`src/rtl/stage_sequencer.sv`:
```
// Multi-cycle stage sequencer: steps one instruction at a time through the
// core's stages. Optional perf counters are enabled with STAGE_SEQ_PERF_EN.
module stage_sequencer #(
    parameter int IF_WAIT_CYCLES  = 1,
    parameter int MEM_WAIT_CYCLES = 1,
    parameter int CNT_W           = 4
) (
    input  logic        clk,
    input  logic        reset_n,
    input  logic        skip_mem,
    input  logic        halt,
    output logic        pc_wren,
    output logic        if_id_wren,
    output logic        id_ex_wren,
    output logic        ex_mem_wren,
    output logic        mem_wb_wren,
    output logic        ram_wren,
    output logic        reg_wren,
    output logic        stage_reset_n,
    output logic [3:0]  stage,
    output logic        halted
`ifdef STAGE_SEQ_PERF_EN
    ,
    output logic [31:0] retired,
    output logic [31:0] cycles
`endif
);

    generate
        if (IF_WAIT_CYCLES < 1 || IF_WAIT_CYCLES > (1 << CNT_W)) begin : g_bad_if_wait
            $error("IF_WAIT_CYCLES out of range 1..2**CNT_W");
        end
        if (MEM_WAIT_CYCLES < 1 || MEM_WAIT_CYCLES > (1 << CNT_W)) begin : g_bad_mem_wait
            $error("MEM_WAIT_CYCLES out of range 1..2**CNT_W");
        end
    endgenerate

    // The counter holds "remaining cycles minus one", so a full 2**CNT_W wait still fits.
    localparam logic [CNT_W-1:0] IF_LOAD  = CNT_W'(IF_WAIT_CYCLES - 1);
    localparam logic [CNT_W-1:0] MEM_LOAD = CNT_W'(MEM_WAIT_CYCLES - 1);

    typedef enum logic [3:0] {
        S_INIT     = 4'd0,
        S_IF       = 4'd1,
        S_IF_WAIT  = 4'd2,
        S_ID       = 4'd3,
        S_EX       = 4'd4,
        S_MEM      = 4'd5,
        S_MEM_WAIT = 4'd6,
        S_WB       = 4'd7,
        S_HALT     = 4'd8
    } state_t;

    state_t           state;
    state_t           state_next;
    logic [CNT_W-1:0] wait_cnt;
    logic [CNT_W-1:0] cnt_next;
    logic             skip_q;
    logic             skip_next;

    always_ff @(posedge clk or negedge reset_n) begin
        if (!reset_n) begin
            state    <= S_INIT;
            wait_cnt <= '0;
            skip_q   <= 1'b0;
        end else begin
            state    <= state_next;
            wait_cnt <= cnt_next;
            skip_q   <= skip_next;
        end
    end

    always_comb begin
        state_next    = S_INIT;
        cnt_next      = wait_cnt;
        skip_next     = skip_q;
        pc_wren       = 1'b0;
        if_id_wren    = 1'b0;
        id_ex_wren    = 1'b0;
        ex_mem_wren   = 1'b0;
        mem_wb_wren   = 1'b0;
        ram_wren      = 1'b0;
        reg_wren      = 1'b0;
        stage_reset_n = 1'b1;
        halted        = 1'b0;
        case (state)
            S_INIT: begin
                stage_reset_n = 1'b0;
                state_next    = S_IF;
            end
            S_IF: begin
                state_next = S_IF_WAIT;
                cnt_next   = IF_LOAD;
            end
            S_IF_WAIT: begin
                if (wait_cnt == '0) begin
                    if_id_wren = 1'b1;
                    state_next = S_ID;
                end else begin
                    state_next = S_IF_WAIT;
                    cnt_next   = wait_cnt - CNT_W'(1);
                end
            end
            S_ID: begin
                id_ex_wren = 1'b1;
                state_next = S_EX;
            end
            S_EX: begin
                ex_mem_wren = 1'b1;
                state_next  = S_MEM;
                skip_next   = skip_mem;
                // Bypassed instructions spend a single cycle in MEM_WAIT.
                cnt_next    = skip_mem ? '0 : MEM_LOAD;
            end
            S_MEM: begin
                pc_wren    = 1'b1;
                ram_wren   = ~skip_q;
                state_next = S_MEM_WAIT;
            end
            S_MEM_WAIT: begin
                if (wait_cnt == '0) begin
                    mem_wb_wren = 1'b1;
                    state_next  = S_WB;
                end else begin
                    state_next = S_MEM_WAIT;
                    cnt_next   = wait_cnt - CNT_W'(1);
                end
            end
            S_WB: begin
                reg_wren      = 1'b1;
                stage_reset_n = 1'b0;
                state_next    = halt ? S_HALT : S_IF;
            end
            S_HALT: begin
                halted     = 1'b1;
                state_next = halt ? S_HALT : S_IF;
            end
            default: begin
                stage_reset_n = 1'b0;
                state_next    = S_INIT;
            end
        endcase
    end

    assign stage = state;

`ifdef STAGE_SEQ_PERF_EN
    always_ff @(posedge clk or negedge reset_n) begin
        if (!reset_n) begin
            retired <= '0;
            cycles  <= '0;
        end else begin
            // WB always leaves to IF or HALT, so every WB edge retires one instruction.
            if (state == S_WB) begin
                retired <= retired + 32'd1;
            end
            if (state != S_INIT && state != S_HALT) begin
                cycles <= cycles + 32'd1;
            end
        end
    end
`endif

endmodule

```
`config.mk`:
```
export PLATFORM = ihp-sg13g2
export DESIGN_NAME = stage_sequencer
export DESIGN_NICKNAME = d
export VERILOG_FILES = /design/src/rtl/stage_sequencer.sv
export SDC_FILE = /design/constraint.sdc
export NUM_CORES = 1
export LEC_CHECK = 0
export ABC_AREA = 1
export ABC_CLOCK_PERIOD_IN_PS = 1200
export BUFFER_PORTS_ARGS = -buffer_cell sg13g2_buf_2
export CORE_AREA = 20 20 83 86
export CTS_BUF_LIST = sg13g2_buf_16
export DETAILED_ROUTE_END_ITERATION = 10
export DIE_AREA = 0 0 103 106
export PLACE_DENSITY = 0.49
export SLEW_MARGIN = 10
export SYNTH_ARGS = -nofsm -noshare
export SYNTH_HDL_FRONTEND = slang
export SYNTH_SLANG_ARGS = --single-unit
```
`constraint.sdc`:
```
create_clock -name clk -period 1.2 [get_ports clk]
set_clock_uncertainty 0.1 [all_clocks]
set_input_delay 0.06 -clock clk [delete_from_list [all_inputs] [get_ports clk]]
set_output_delay 0.06 -clock clk [all_outputs]
set_load 0.02 [all_outputs]
```
Word level (Yosys, flattened, before mapping)
Index checks and enable logic that the tools add are counted.
{"block": "classes", "mux": 16, "reduce_logical": 8, "add_sub_neg": 1, "n_eq_ne": 9, "bitwise_logic": 1}
{"op": "$pmux W4 S8", "n": 1}
{"op": "$eq A4 B3 Y1 const B", "n": 4}
{"op": "$mux W1", "n": 12}
{"op": "$eq A4 B2 Y1 const B", "n": 2}
{"op": "$logic_not A4 Y1", "n": 2}
{"op": "$mux W4", "n": 2}
{"op": "$pmux W4 S2", "n": 1}
{"op": "$reduce_or A7 Y1", "n": 1}
{"op": "$reduce_or A2 Y1", "n": 3}
{"op": "$eq A4 B1 Y1 const B", "n": 1}
{"op": "$eq A4 B4 Y1 const B", "n": 1}
{"op": "$sub A4 B1 Y4 const B", "n": 1}
{"op": "$ne A2 B2 Y1 const B", "n": 1}
{"op": "$reduce_and A2 Y1", "n": 1}
{"op": "$reduce_bool A2 Y1", "n": 1}
{"op": "$not A1 Y1", "n": 1}
{"block": "word_totals", "inputBits": 4, "out_inout_bits": 13, "wordCells": 38, "reg_bits": 9}

Longest topological paths before layout
Gate-level depths: netlist of the first run.
{"block": "logic_depth", "depth_word": 4, "ltp_mapped": 7, "depth_no_buf": 7}

Worst setup path before layout of the first run
OpenSTA, ideal clock, no wires.
{"block": "synth_timing", "path_type": "reg2reg", "from": "reg state[0], in the netlist stage[0]", "to": "reg state[0], in the netlist stage[0]", "n_path_buf": 0, "setup_ps": 119, "slack_ps": 209, "t_required_ps": 981, "t_arrival_ps": 772, "path_stages_with_launch": 6, "synth_period_minus_slack_ps": 991, "cell_sequence": "dfrbpq_1 > nand2_1 > nor2_1 > nand2b_1 > nand2b_1 > nand3_1"}
{"block": "synth_between", "elab_chain_cells": 3, "word_cells_on_any_way": 11, "cone_classes": "eq/ne (8); mux (1); reduce/logical (2)"}
{"item": "from (decl)", "line_no": "54", "source": "state_t state;"}
{"item": "from (signal assigned)", "line_no": "67", "source": "state <= state_next;"}
{"item": "$eq A4 B4 Y1 / $eq A4 B3 Y1 (equally long branches)", "line_no": "86", "source": "case (state)"}
{"item": "$reduce_or A2 Y1 (no source line)"}
{"item": "$pmux W4 S8 (*)", "line_no": "86"}
{"item": "net state_next[0]", "line_no": "55", "source": "state_t state_next;"}
The timed path passes the listed nets; every way through them passes the cells marked *.
A chain may end at the register's enable or synchronous reset.

Final worst setup path of the first run
{"block": "layout_timing", "from": "reg state[1], in the netlist stage[1]", "to": "out if_id_wren"}
{"block": "layout_between", "elab_chain_cells": 2}
{"item": "$eq A4 B2 Y1", "line_no": "86"}
{"item": "$mux W1", "line_no": "86"}
{"item": "to (decl)", "line_no": "13", "source": "output logic if_id_wren,"}
No other way between the ends.

==> flow_metrics.env, run 1 <==
export IMPL_status="complete, no violations"
export IMPL_grt_remaining_overflow=0
export IMPL_grt_pass1_wl_mm=3.13
export IMPL_area_growth_pct=33.3
export IMPL_combPwrFrac_pct=35.2
export IMPL_min_delay_start="skip_mem"
export IMPL_drv_fanout=0
export IMPL_ys_ff_latch=9
export IMPL_path_clk_slew_ps=20
export IMPL_cts_root_buf="buf_16"
export IMPL_cts_made_buffers=3
export IMPL_synth_top_cell_area_share_pct=45.3
export IMPL_drcViolationCount=0
export IMPL_min_delay_path_depth=2
export IMPL_startpoint="stage[1]"
export IMPL_slew_headroom_pct=93.9
export IMPL_reg2reg_to="wait_cnt[2]"
export IMPL_critPathTopFamily="simple AND/OR/NAND/NOR gates"
export IMPL_antenna_found_initial=0
export IMPL_synth_commonest_cells="nand2_1 (13), dfrbpq_1 (9), nor2_1 (9)"
export IMPL_cp_max_fo=7
export IMPL_p_leak_nw=160
export IMPL_dr_total_vias=497
export IMPL_hold_viol=0
export IMPL_ys_seq_area_share_pct=45.3
export IMPL_hold_end="skip_q"
export IMPL_crit_arrival_ps=880
export IMPL_synth_area_um2=974
export IMPL_die_x_um=103
export IMPL_synth_distinct_cells=19
export IMPL_routed_wire_length_per_instance_um=20.9
export IMPL_startpoint_type="flip-flop"
export IMPL_nWellTaps=0
export IMPL_clk_latency_ps=120
export IMPL_path_cells="nand3_1 -> inv_2 -> nand2_2 -> nor2_1 -> buf_2"
export IMPL_rows=16
export IMPL_cp_slowest_cell="dfrbpq_1"
export IMPL_critPathMaxStageDelay_ps=250
export IMPL_die_h_um=106
export IMPL_tightest_slew_ps=152
export IMPL_finalSetupViolCount=0
export IMPL_clkPwrFrac_pct=29.3
export IMPL_grt_pass1_vias=493
export IMPL_worstSetupEndpointType="output pin"
export IMPL_sequentialPowerShare_pct=35.5
export IMPL_yosys_warnings=1
export IMPL_fin_nets=99
export IMPL_clk_path_buf_depth=2
export IMPL_tns_ps=0
export IMPL_ios=17
export IMPL_initial_utilization_pct=25.8
export IMPL_ir_drop_uv=5330
export IMPL_max_cap_viol_count=0
export IMPL_hp_class="in -> reg"
export IMPL_io_buffers=16
export IMPL_synthFlopType="dfrbpq_1"
export IMPL_critPathBufInv=2
export IMPL_first_pass_iters=4
export IMPL_netlist_top_cells_area="dfrbpq_1 (45%), nand2_1 (9.7%), nor2_1 (6.7%), nand3_1 (5.6%), nor2_2 (4.5%)"
export IMPL_cts_sinks=9
export IMPL_yosysMostFrequentCell="nand2_1"
export IMPL_syn_area_per_cell_um2=13.9
export IMPL_p_per_area_nw_per_um2=1240
export IMPL_fin_crit_ps=1040
export IMPL_diodes=0
export IMPL_p_int_mw=1.10
export IMPL_yosys_area_top_type="dfrbpq_1"
export IMPL_grt_total_usage_pct=2.80
export IMPL_rsz0062_at_grt="no"
export IMPL_synth_cells=70
export IMPL_drive_gt1_share_pct=31.9
export IMPL_synth_nets=74
export IMPL_critPathKind="reg -> out"
export IMPL_gp_congestion=0.472
export IMPL_rr_worst_depth=6
export IMPL_power_switching_mw=0.515
export IMPL_r2r_start="stage[1]"
export IMPL_drt_iter0_markers=39
export IMPL_r2r_slack_ps=240
export IMPL_swShare_pct=31.9
export IMPL_clock_fmax_mhz=961
export IMPL_grt_max_degree=8
export IMPL_cts_htree_levels=1
export IMPL_final_max_slew_viol_count=0
export IMPL_place_hpwl_mm=1.67
export IMPL_ant_nets=0
export IMPL_required_ps=1040
export IMPL_fin_crit_sh_pct=86.7
export IMPL_cts_tree="done"
export IMPL_via_per_inst=5.29
export IMPL_die_area_um2=10900
export IMPL_coreArea_um2=3770
export IMPL_wl_mm=1.97
export IMPL_utilization_pct=34.4
metrics by stage:
| step | hold slack, ps | instances | power (mW) | setup WS, ps | cell area (um2) |
|---|---|---|---|---|---|
| floorplan | 51.3 | 70 | 0.943 | 209 | 974 |
| global placement | 123 | 87 | 1.15 | 206 | 1130 |
| detailed placement | 124 | 87 | 1.15 | 215 | 1130 |
| CTS | 37.7 | 92 | 1.63 | 76.7 | 1280 |
| global route | 38.7 | 94 | 1.71 | 14.4 | 1300 |
| finish | 40.6 | 94 | 1.62 | 159 | 1300 |
worst max-delay path by stage:
stage / end / cells after the start
after floorplan: stage[0] / 5
after global placement: wait_cnt[2] / 6
after detailed placement: if_id_wren / 5
after CTS: if_id_wren / 5
after global routing: if_id_wren / 5
final: if_id_wren / 5
power by group through the flow:
stage / logic (mW) / clock network, mW / registers (mW)
2_1_floorplan: 0.348 / 0 / 0.595
3_3_place_gp: 0.578 / 0 / 0.575
3_5_place_dp: 0.569 / 0 / 0.577
4_1_cts: 0.574 / 0.476 / 0.575
5_1_grt: 0.634 / 0.491 / 0.583
6_report: 0.569 / 0.473 / 0.574
cell families (layout without fill, tap and decap cells):
kind of cell | after synthesis | count (layout) | share of synthesized area (%)
compound gates | 2 | 2 | 1.86
mux | 1 | 1 | 1.86
buf+inv | 10 | 34 | 7.08
xor+xnor | 2 | 2 | 2.98
simple gates | 46 | 46 | 41.0
flops | 9 | 9 | 45.3
area by class of cell:
type                       instances  area [um2]
fill                             264        2470
multi-input combinational         51         464
sequential                         9         441
timing repair buffer              20         183
clock buffer                       3         136
inverter                          10        68.9
clock inverter                     1        5.44
cell usage in the layout (no fill, tap or decap), drive strengths merged:
cell	instances
nand2	16
buf	22
mux2	1
nor3	1
nand3	6
inv	11
o21ai	1
xnor2	2
nand2b	3
dlygate4sd3	1
nand4	3
nor2	13
dfrbpq	9
nor2b	2
and2	1
nand3b	1
a21oi	1
registers in the layout, summed over array words and instances (netlist names):
name,cells
stage,4
skip_q,1
wait_cnt,4
routing by layer:
layer	track usage, %	up-vias	wire length [um]
Metal1	-	279	-
Metal4	0	2	2
Metal3	4.41	4	850
Metal2	7.22	212	1110
Metal5	0	-	3
repair_timing:
action | CTS | global route
hold buffers | 1 | 0
setup buffers | 0 | 2
setup endpoints to repair | 0 | 1
endpoints found under the hold margin | 1 | 0
resized for setup | 0 | 0
worst register-to-register path: stages (launching register included):
cell      delay, ps
dfrbpq_1        250
nor2_2           90
inv_1            50
nor2_2           40
nor2_1          130
nand4_1         120
nand2_1          60
Power figures use the tool's default switching activity.
==> inputs of run 2 (changes only) <==
==> constraint.sdc (replaced) <==
create_clock -name clk -period 1.2 [get_ports clk]
set_clock_uncertainty 0.1 [all_clocks]
set_input_delay 0.24 -clock clk [delete_from_list [all_inputs] [get_ports clk]]
set_output_delay 0.24 -clock clk [all_outputs]
set_load 0.02 [all_outputs]
==> flow_metrics.env, run 2 (same netlist as run 1, synthesis figures left out) <==
export IMPL_grt_pass1_wl_mm=3.13
export IMPL_die_h_um=106
export IMPL_ios=17
export IMPL_layout_common_cells="buf_2 (16), nand2_1 (12), inv_1 (7), nor2_1 (7), buf_1 (7)"
export IMPL_cts_sinks=9
export IMPL_clk_path_buf_depth=2
export IMPL_metal4_usage_pct=0
export IMPL_use_metal2_pct=6.80
export IMPL_area_growth_pct=36.7
export IMPL_p_per_area_nw_per_um2=1240
export IMPL_io_buffers=16
export IMPL_gp_congestion=0.472
export IMPL_cts_root_buf="buf_16"
export IMPL_finalSetupViolCount=0
export IMPL_critPathMaxStageDelay_ps=210
export IMPL_final_max_slew_viol_count=0
export IMPL_clk_latency_ps=120
export IMPL_drt_iter0_markers=38
export IMPL_initial_utilization_pct=25.8
export IMPL_die_area_um2=10900
export IMPL_p_leak_nw=158
export IMPL_drcViolationCount=0
export IMPL_first_pass_iters=2
export IMPL_fin_ws_ps=59.2
export IMPL_fin_crit_ps=1140
export IMPL_dr_total_vias=491
export IMPL_busiest_layer="Metal2"
export IMPL_grt_remaining_overflow=0
export IMPL_clock_fmax_mhz=877
export IMPL_cp_max_fo=5
export IMPL_layout_commonest_cell="buf_2"
export IMPL_via_per_inst=5.06
export IMPL_hold_viol=0
export IMPL_grt_max_degree=8
export IMPL_dp_slack_ps=118
export IMPL_dpl_cell_area_um2=1130
export IMPL_grt_total_usage_pct=2.77
export IMPL_required_ps=860
export IMPL_worstSetupEndpointType="output pin"
export IMPL_ant_nets=0
export IMPL_max_cap_viol_count=0
export IMPL_fin_nets=102
export IMPL_finalInstanceArea_um2=1330
export IMPL_grt_pass1_vias=514
export IMPL_routed_wire_length_per_instance_um=21.3
export IMPL_die_x_um=103
export IMPL_diodes=0
export IMPL_path_cells="inv_4 -> nand3_1 -> inv_2 -> nand2_2 -> nor2_1 -> buf_2"
export IMPL_cts_made_buffers=3
export IMPL_path_clk_slew_ps=20
export IMPL_rows=16
export IMPL_cp_slowest_cell="dfrbpq_2"
export IMPL_tightest_slew_ps=144
export IMPL_coreArea_um2=3770
export IMPL_place_hpwl_mm=1.68
export IMPL_crit_arrival_ps=800
export IMPL_cts_tree="done"
export IMPL_fin_crit_sh_pct=95.1
export IMPL_ctsHoldBuffers=0
export IMPL_ir_drop_uv=5110
export IMPL_slew_headroom_pct=94.2
export IMPL_critPathKind="reg -> out"
export IMPL_globalRoutemetal3Util_pct=4.61
export IMPL_drive_gt1_share_pct=38.1
export IMPL_drv_fanout=0
export IMPL_hp_class="in -> reg"
export IMPL_cts_htree_levels=1
export IMPL_antenna_found_initial=0
export IMPL_startpoint_type="flip-flop"
export IMPL_nWellTaps=0
export IMPL_wl_mm=2.06
export IMPL_status="complete, no violations"
-- run 2: what timing repair did --
action	4_1_cts	5_1_grt
setup endpoints to repair	2	3
setup buffers	1	4
gates resized for setup	1	6
pin swaps	1	4
-- run 2: final timing paths --
kind	from	to	slack, ps	cells past startpoint
worst max-delay path	stage[0]	if_id_wren	60	6
worst min-delay path	halt	stage[3]	180	2
worst max register to register	stage[2]	wait_cnt[0]	230	6
worst min register to register	wait_cnt[2]	wait_cnt[2]	190	2
max in group asynchronous	reset_n	wait_cnt[0]	560	2
min in group asynchronous	reset_n	skip_q	240	1
-- run 2: routing by layer --
metal   routed length, um  vias to the layer above
Metal3                899                        4
Metal5                  0                        -
Metal2               1160                      206
Metal4                 10                        0
Metal1                  -                      281
-- run 2: where the power goes --
part	switching (mW)	total, mW	internal [mW]
Clock	0.100	0.466	0.366
Combinational	0.372	0.614	0.243
Sequential	0.0560	0.575	0.519
-- run 2: cell type report --
cell class	instances	area [um2]
inverters	10	68.9
clock buffers	3	136
multi-input cells	51	479
clock inverters	1	5.44
flip-flops and latches	9	446
repair buffers	23	196
fillers	264	2440
-- run 2: critical path: cells and delay by family, from the launching register on --
kind / cells / cell delay, ps
buffers and inverters: 3 / 220
flip-flops: 1 / 210
AND/OR/NAND/NOR: 3 / 260
-- run 2: per-stage QoR --
stage               instances  TNS, ps  hold WS, ps  power (mW)  utilization (%)
floorplan                  70        0          171       0.943                -
global placement           88        0          186        1.16             30.0
detailed placement         88        0          191        1.15             30.0
CTS                        93        0          177        1.64             34.0
global route               97    -18.0          178        1.76             35.3
finish                     97        0          181        1.66             35.3
==> inputs of run 3 (changes only) <==
--- a/config.mk
+++ b/config.mk
@@ -6,14 +6,15 @@
 export NUM_CORES = 1
 export LEC_CHECK = 0
 export ABC_AREA = 1
-export ABC_CLOCK_PERIOD_IN_PS = 1200
+export ABC_CLOCK_PERIOD_IN_PS = 1000
 export BUFFER_PORTS_ARGS = -buffer_cell sg13g2_buf_2
 export CORE_AREA = 20 20 83 86
 export CTS_BUF_LIST = sg13g2_buf_16
 export DETAILED_ROUTE_END_ITERATION = 10
 export DIE_AREA = 0 0 103 106
-export PLACE_DENSITY = 0.49
+export PLACE_DENSITY = 0.5
 export SLEW_MARGIN = 10
 export SYNTH_ARGS = -nofsm -noshare
 export SYNTH_HDL_FRONTEND = slang
 export SYNTH_SLANG_ARGS = --single-unit
+export TNS_END_PERCENT = 100
==> constraint.sdc (replaced) <==
create_clock -name clk -period 1 [get_ports clk]
set_clock_uncertainty 0.1 [all_clocks]
set_input_delay 0.2 -clock clk [delete_from_list [all_inputs] [get_ports clk]]
set_output_delay 0.2 -clock clk [all_outputs]
set_load 0.02 [all_outputs]
==> flow_metrics.env, run 3 (same netlist as run 1, synthesis figures left out) <==
export IMPL_status="finished with violations"
export IMPL_violations="setup timing"
export IMPL_drt_iter0_markers=39
export IMPL_antenna_found_initial=0
export IMPL_critPathKind="reg -> out"
export IMPL_crit_arrival_ps=770
export IMPL_required_ps=700
export IMPL_drive_gt1_share_pct=49.2
export IMPL_clk_path_buf_depth=2
export IMPL_p_per_area_nw_per_um2=1440
export IMPL_layout_commonest_cell="buf_1"
export IMPL_place_hpwl_mm=1.79
export IMPL_wl_metal2_mm=1.63
export IMPL_diodes=0
export IMPL_fin_crit_sh_pct=107
export IMPL_dp_cells=99
export IMPL_r2r_slack_ps=-10
export IMPL_cts_tree="done"
export IMPL_coreArea_um2=3770
export IMPL_grt_remaining_overflow=0
export IMPL_stdcell_count=126
export IMPL_dr_total_vias=627
export IMPL_cts_made_buffers=3
export IMPL_clk_latency_ps=120
export IMPL_fin_nets=131
export IMPL_routed_wire_length_per_instance_um=21.1
export IMPL_path_clk_slew_ps=20
export IMPL_io_buffers=16
export IMPL_tightest_slew_ps=118
export IMPL_startpoint_type="flip-flop"
export IMPL_p_leak_nw=144
export IMPL_drv_fanout=0
export IMPL_die_x_um=103
export IMPL_rsz0062_at_grt="yes"
export IMPL_max_cap_viol_count=0
export IMPL_via_per_inst=4.98
export IMPL_metal4_usage_pct=0
export IMPL_grt_pass1_vias=651
export IMPL_gp_congestion=0.488
export IMPL_fin_ws_ps=-74.3
export IMPL_layout_common_cells="buf_1 (28), buf_2 (19), nor2_2 (12)"
export IMPL_cp_max_fo=4
export IMPL_cts_sinks=9
export IMPL_wl_mm=2.66
export IMPL_die_area_um2=10900
export IMPL_globalRoutemetal3Util_pct=5.00
export IMPL_p_total_mw=2.44
export IMPL_first_pass_iters=4
export IMPL_hp_class="in -> reg"
export IMPL_metal3_length_um=998
export IMPL_worstSetupEndpointType="output pin"
export IMPL_grt_pass1_wl_mm=4.32
export IMPL_ios=17
export IMPL_dpl_cell_area_um2=1220
export IMPL_ctsHoldBuffers=0
export IMPL_fin_crit_ps=1070
export IMPL_hold_viol=0
export IMPL_area_growth_pct=73.7
export IMPL_grt_total_usage_pct=3.63
export IMPL_grt_max_degree=9
export IMPL_busiest_layer="Metal2"
export IMPL_rows=16
export IMPL_clock_fmax_mhz=931
export IMPL_nWellTaps=0
export IMPL_finalSetupViolCount=10
export IMPL_use_metal2_pct=10.3
export IMPL_initial_utilization_pct=25.8
export IMPL_drcViolationCount=0
export IMPL_ir_drop_uv=6140
export IMPL_slew_headroom_pct=95.3
export IMPL_cts_root_buf="buf_16"
export IMPL_ant_nets=0
export IMPL_cts_htree_levels=1
export IMPL_finalInstanceArea_um2=1690
export IMPL_final_max_slew_viol_count=0
export IMPL_tns_ps=-465
export IMPL_routed_wl_metal4_um=34
export IMPL_worst_hold_slack_ps=139
export IMPL_die_h_um=106
==> run 3: cell count changes in the layout (fill, tap and decap cells not counted), moves of 2 or more <==
cell	previous run	this run
buf_1	7	28
buf_2	16	19
buf_8	0	5
dfrbpq_1	6	4
dfrbpq_2	3	5
inv_1	7	5
nand2_1	12	7
nand2_2	4	9
nor2_1	7	1
nor2_2	6	12
==> run 3: cell type report <==
cell class,count,area [um2]
clock buffer,3,136
clock inverter,1,5.44
fill,237,2080
inverter,10,76.2
multi-input combinational,51,532
sequential,9,450
timing repair buffer,52,494
==> run 3: worst max-delay path: stages, from the launching register on <==
cell and delay [ps]:
dfrbpq_2 210, inv_4 40, nand3_1 120, inv_2 70, nand2_2 60, nor2_2 70, buf_8 80
==> run 3: metrics by stage <==
| stage | util [%] | setup WS, ps |
|---|---|---|
| 6_report | 44.9 | -74.3 |
| 3_5_place_dp | 32.4 | -21.3 |
| 4_1_cts | 42.3 | -62.4 |
| 3_3_place_gp | 32.4 | -26.7 |
| 5_1_grt | 44.9 | -133 |
| 2_1_floorplan | - | -21.5 |
==> run 3: worst paths after layout <==
path | startpoint | endpoint | depth (start not counted)
setup reg to reg | stage[0] | wait_cnt[2] | 8
setup / recovery | stage[3] | if_id_wren | 6
min in group asynchronous | reset_n | wait_cnt[2] | 1
max in group asynchronous | reset_n | stage[2] | 2
hold reg to reg | wait_cnt[2] | wait_cnt[2] | 2
hold / removal | halt | stage[3] | 2
==> run 3: power breakdown <==
group          internal [mW]  switching (mW)
Combinational          0.549           0.630
Sequential             0.627          0.0719
Clock                  0.439           0.122
Total                   1.61           0.824
==> run 3: layer usage <==
layer | vias to the layer above | share of wire (%)
Metal1 | 341 | -
Metal2 | 276 | 61
Metal3 | 10 | 37
Metal4 | 0 | 1.3
Metal5 | - | 0
==> run 3: timing repair <==
| action | 4_1_cts | 5_1_grt |
|---|---|---|
| resized for setup | 19 | 15 |
| setup buffers | 21 | 10 |
| pin swaps | 19 | 14 |
| setup endpoints to repair | 10 | 14 |
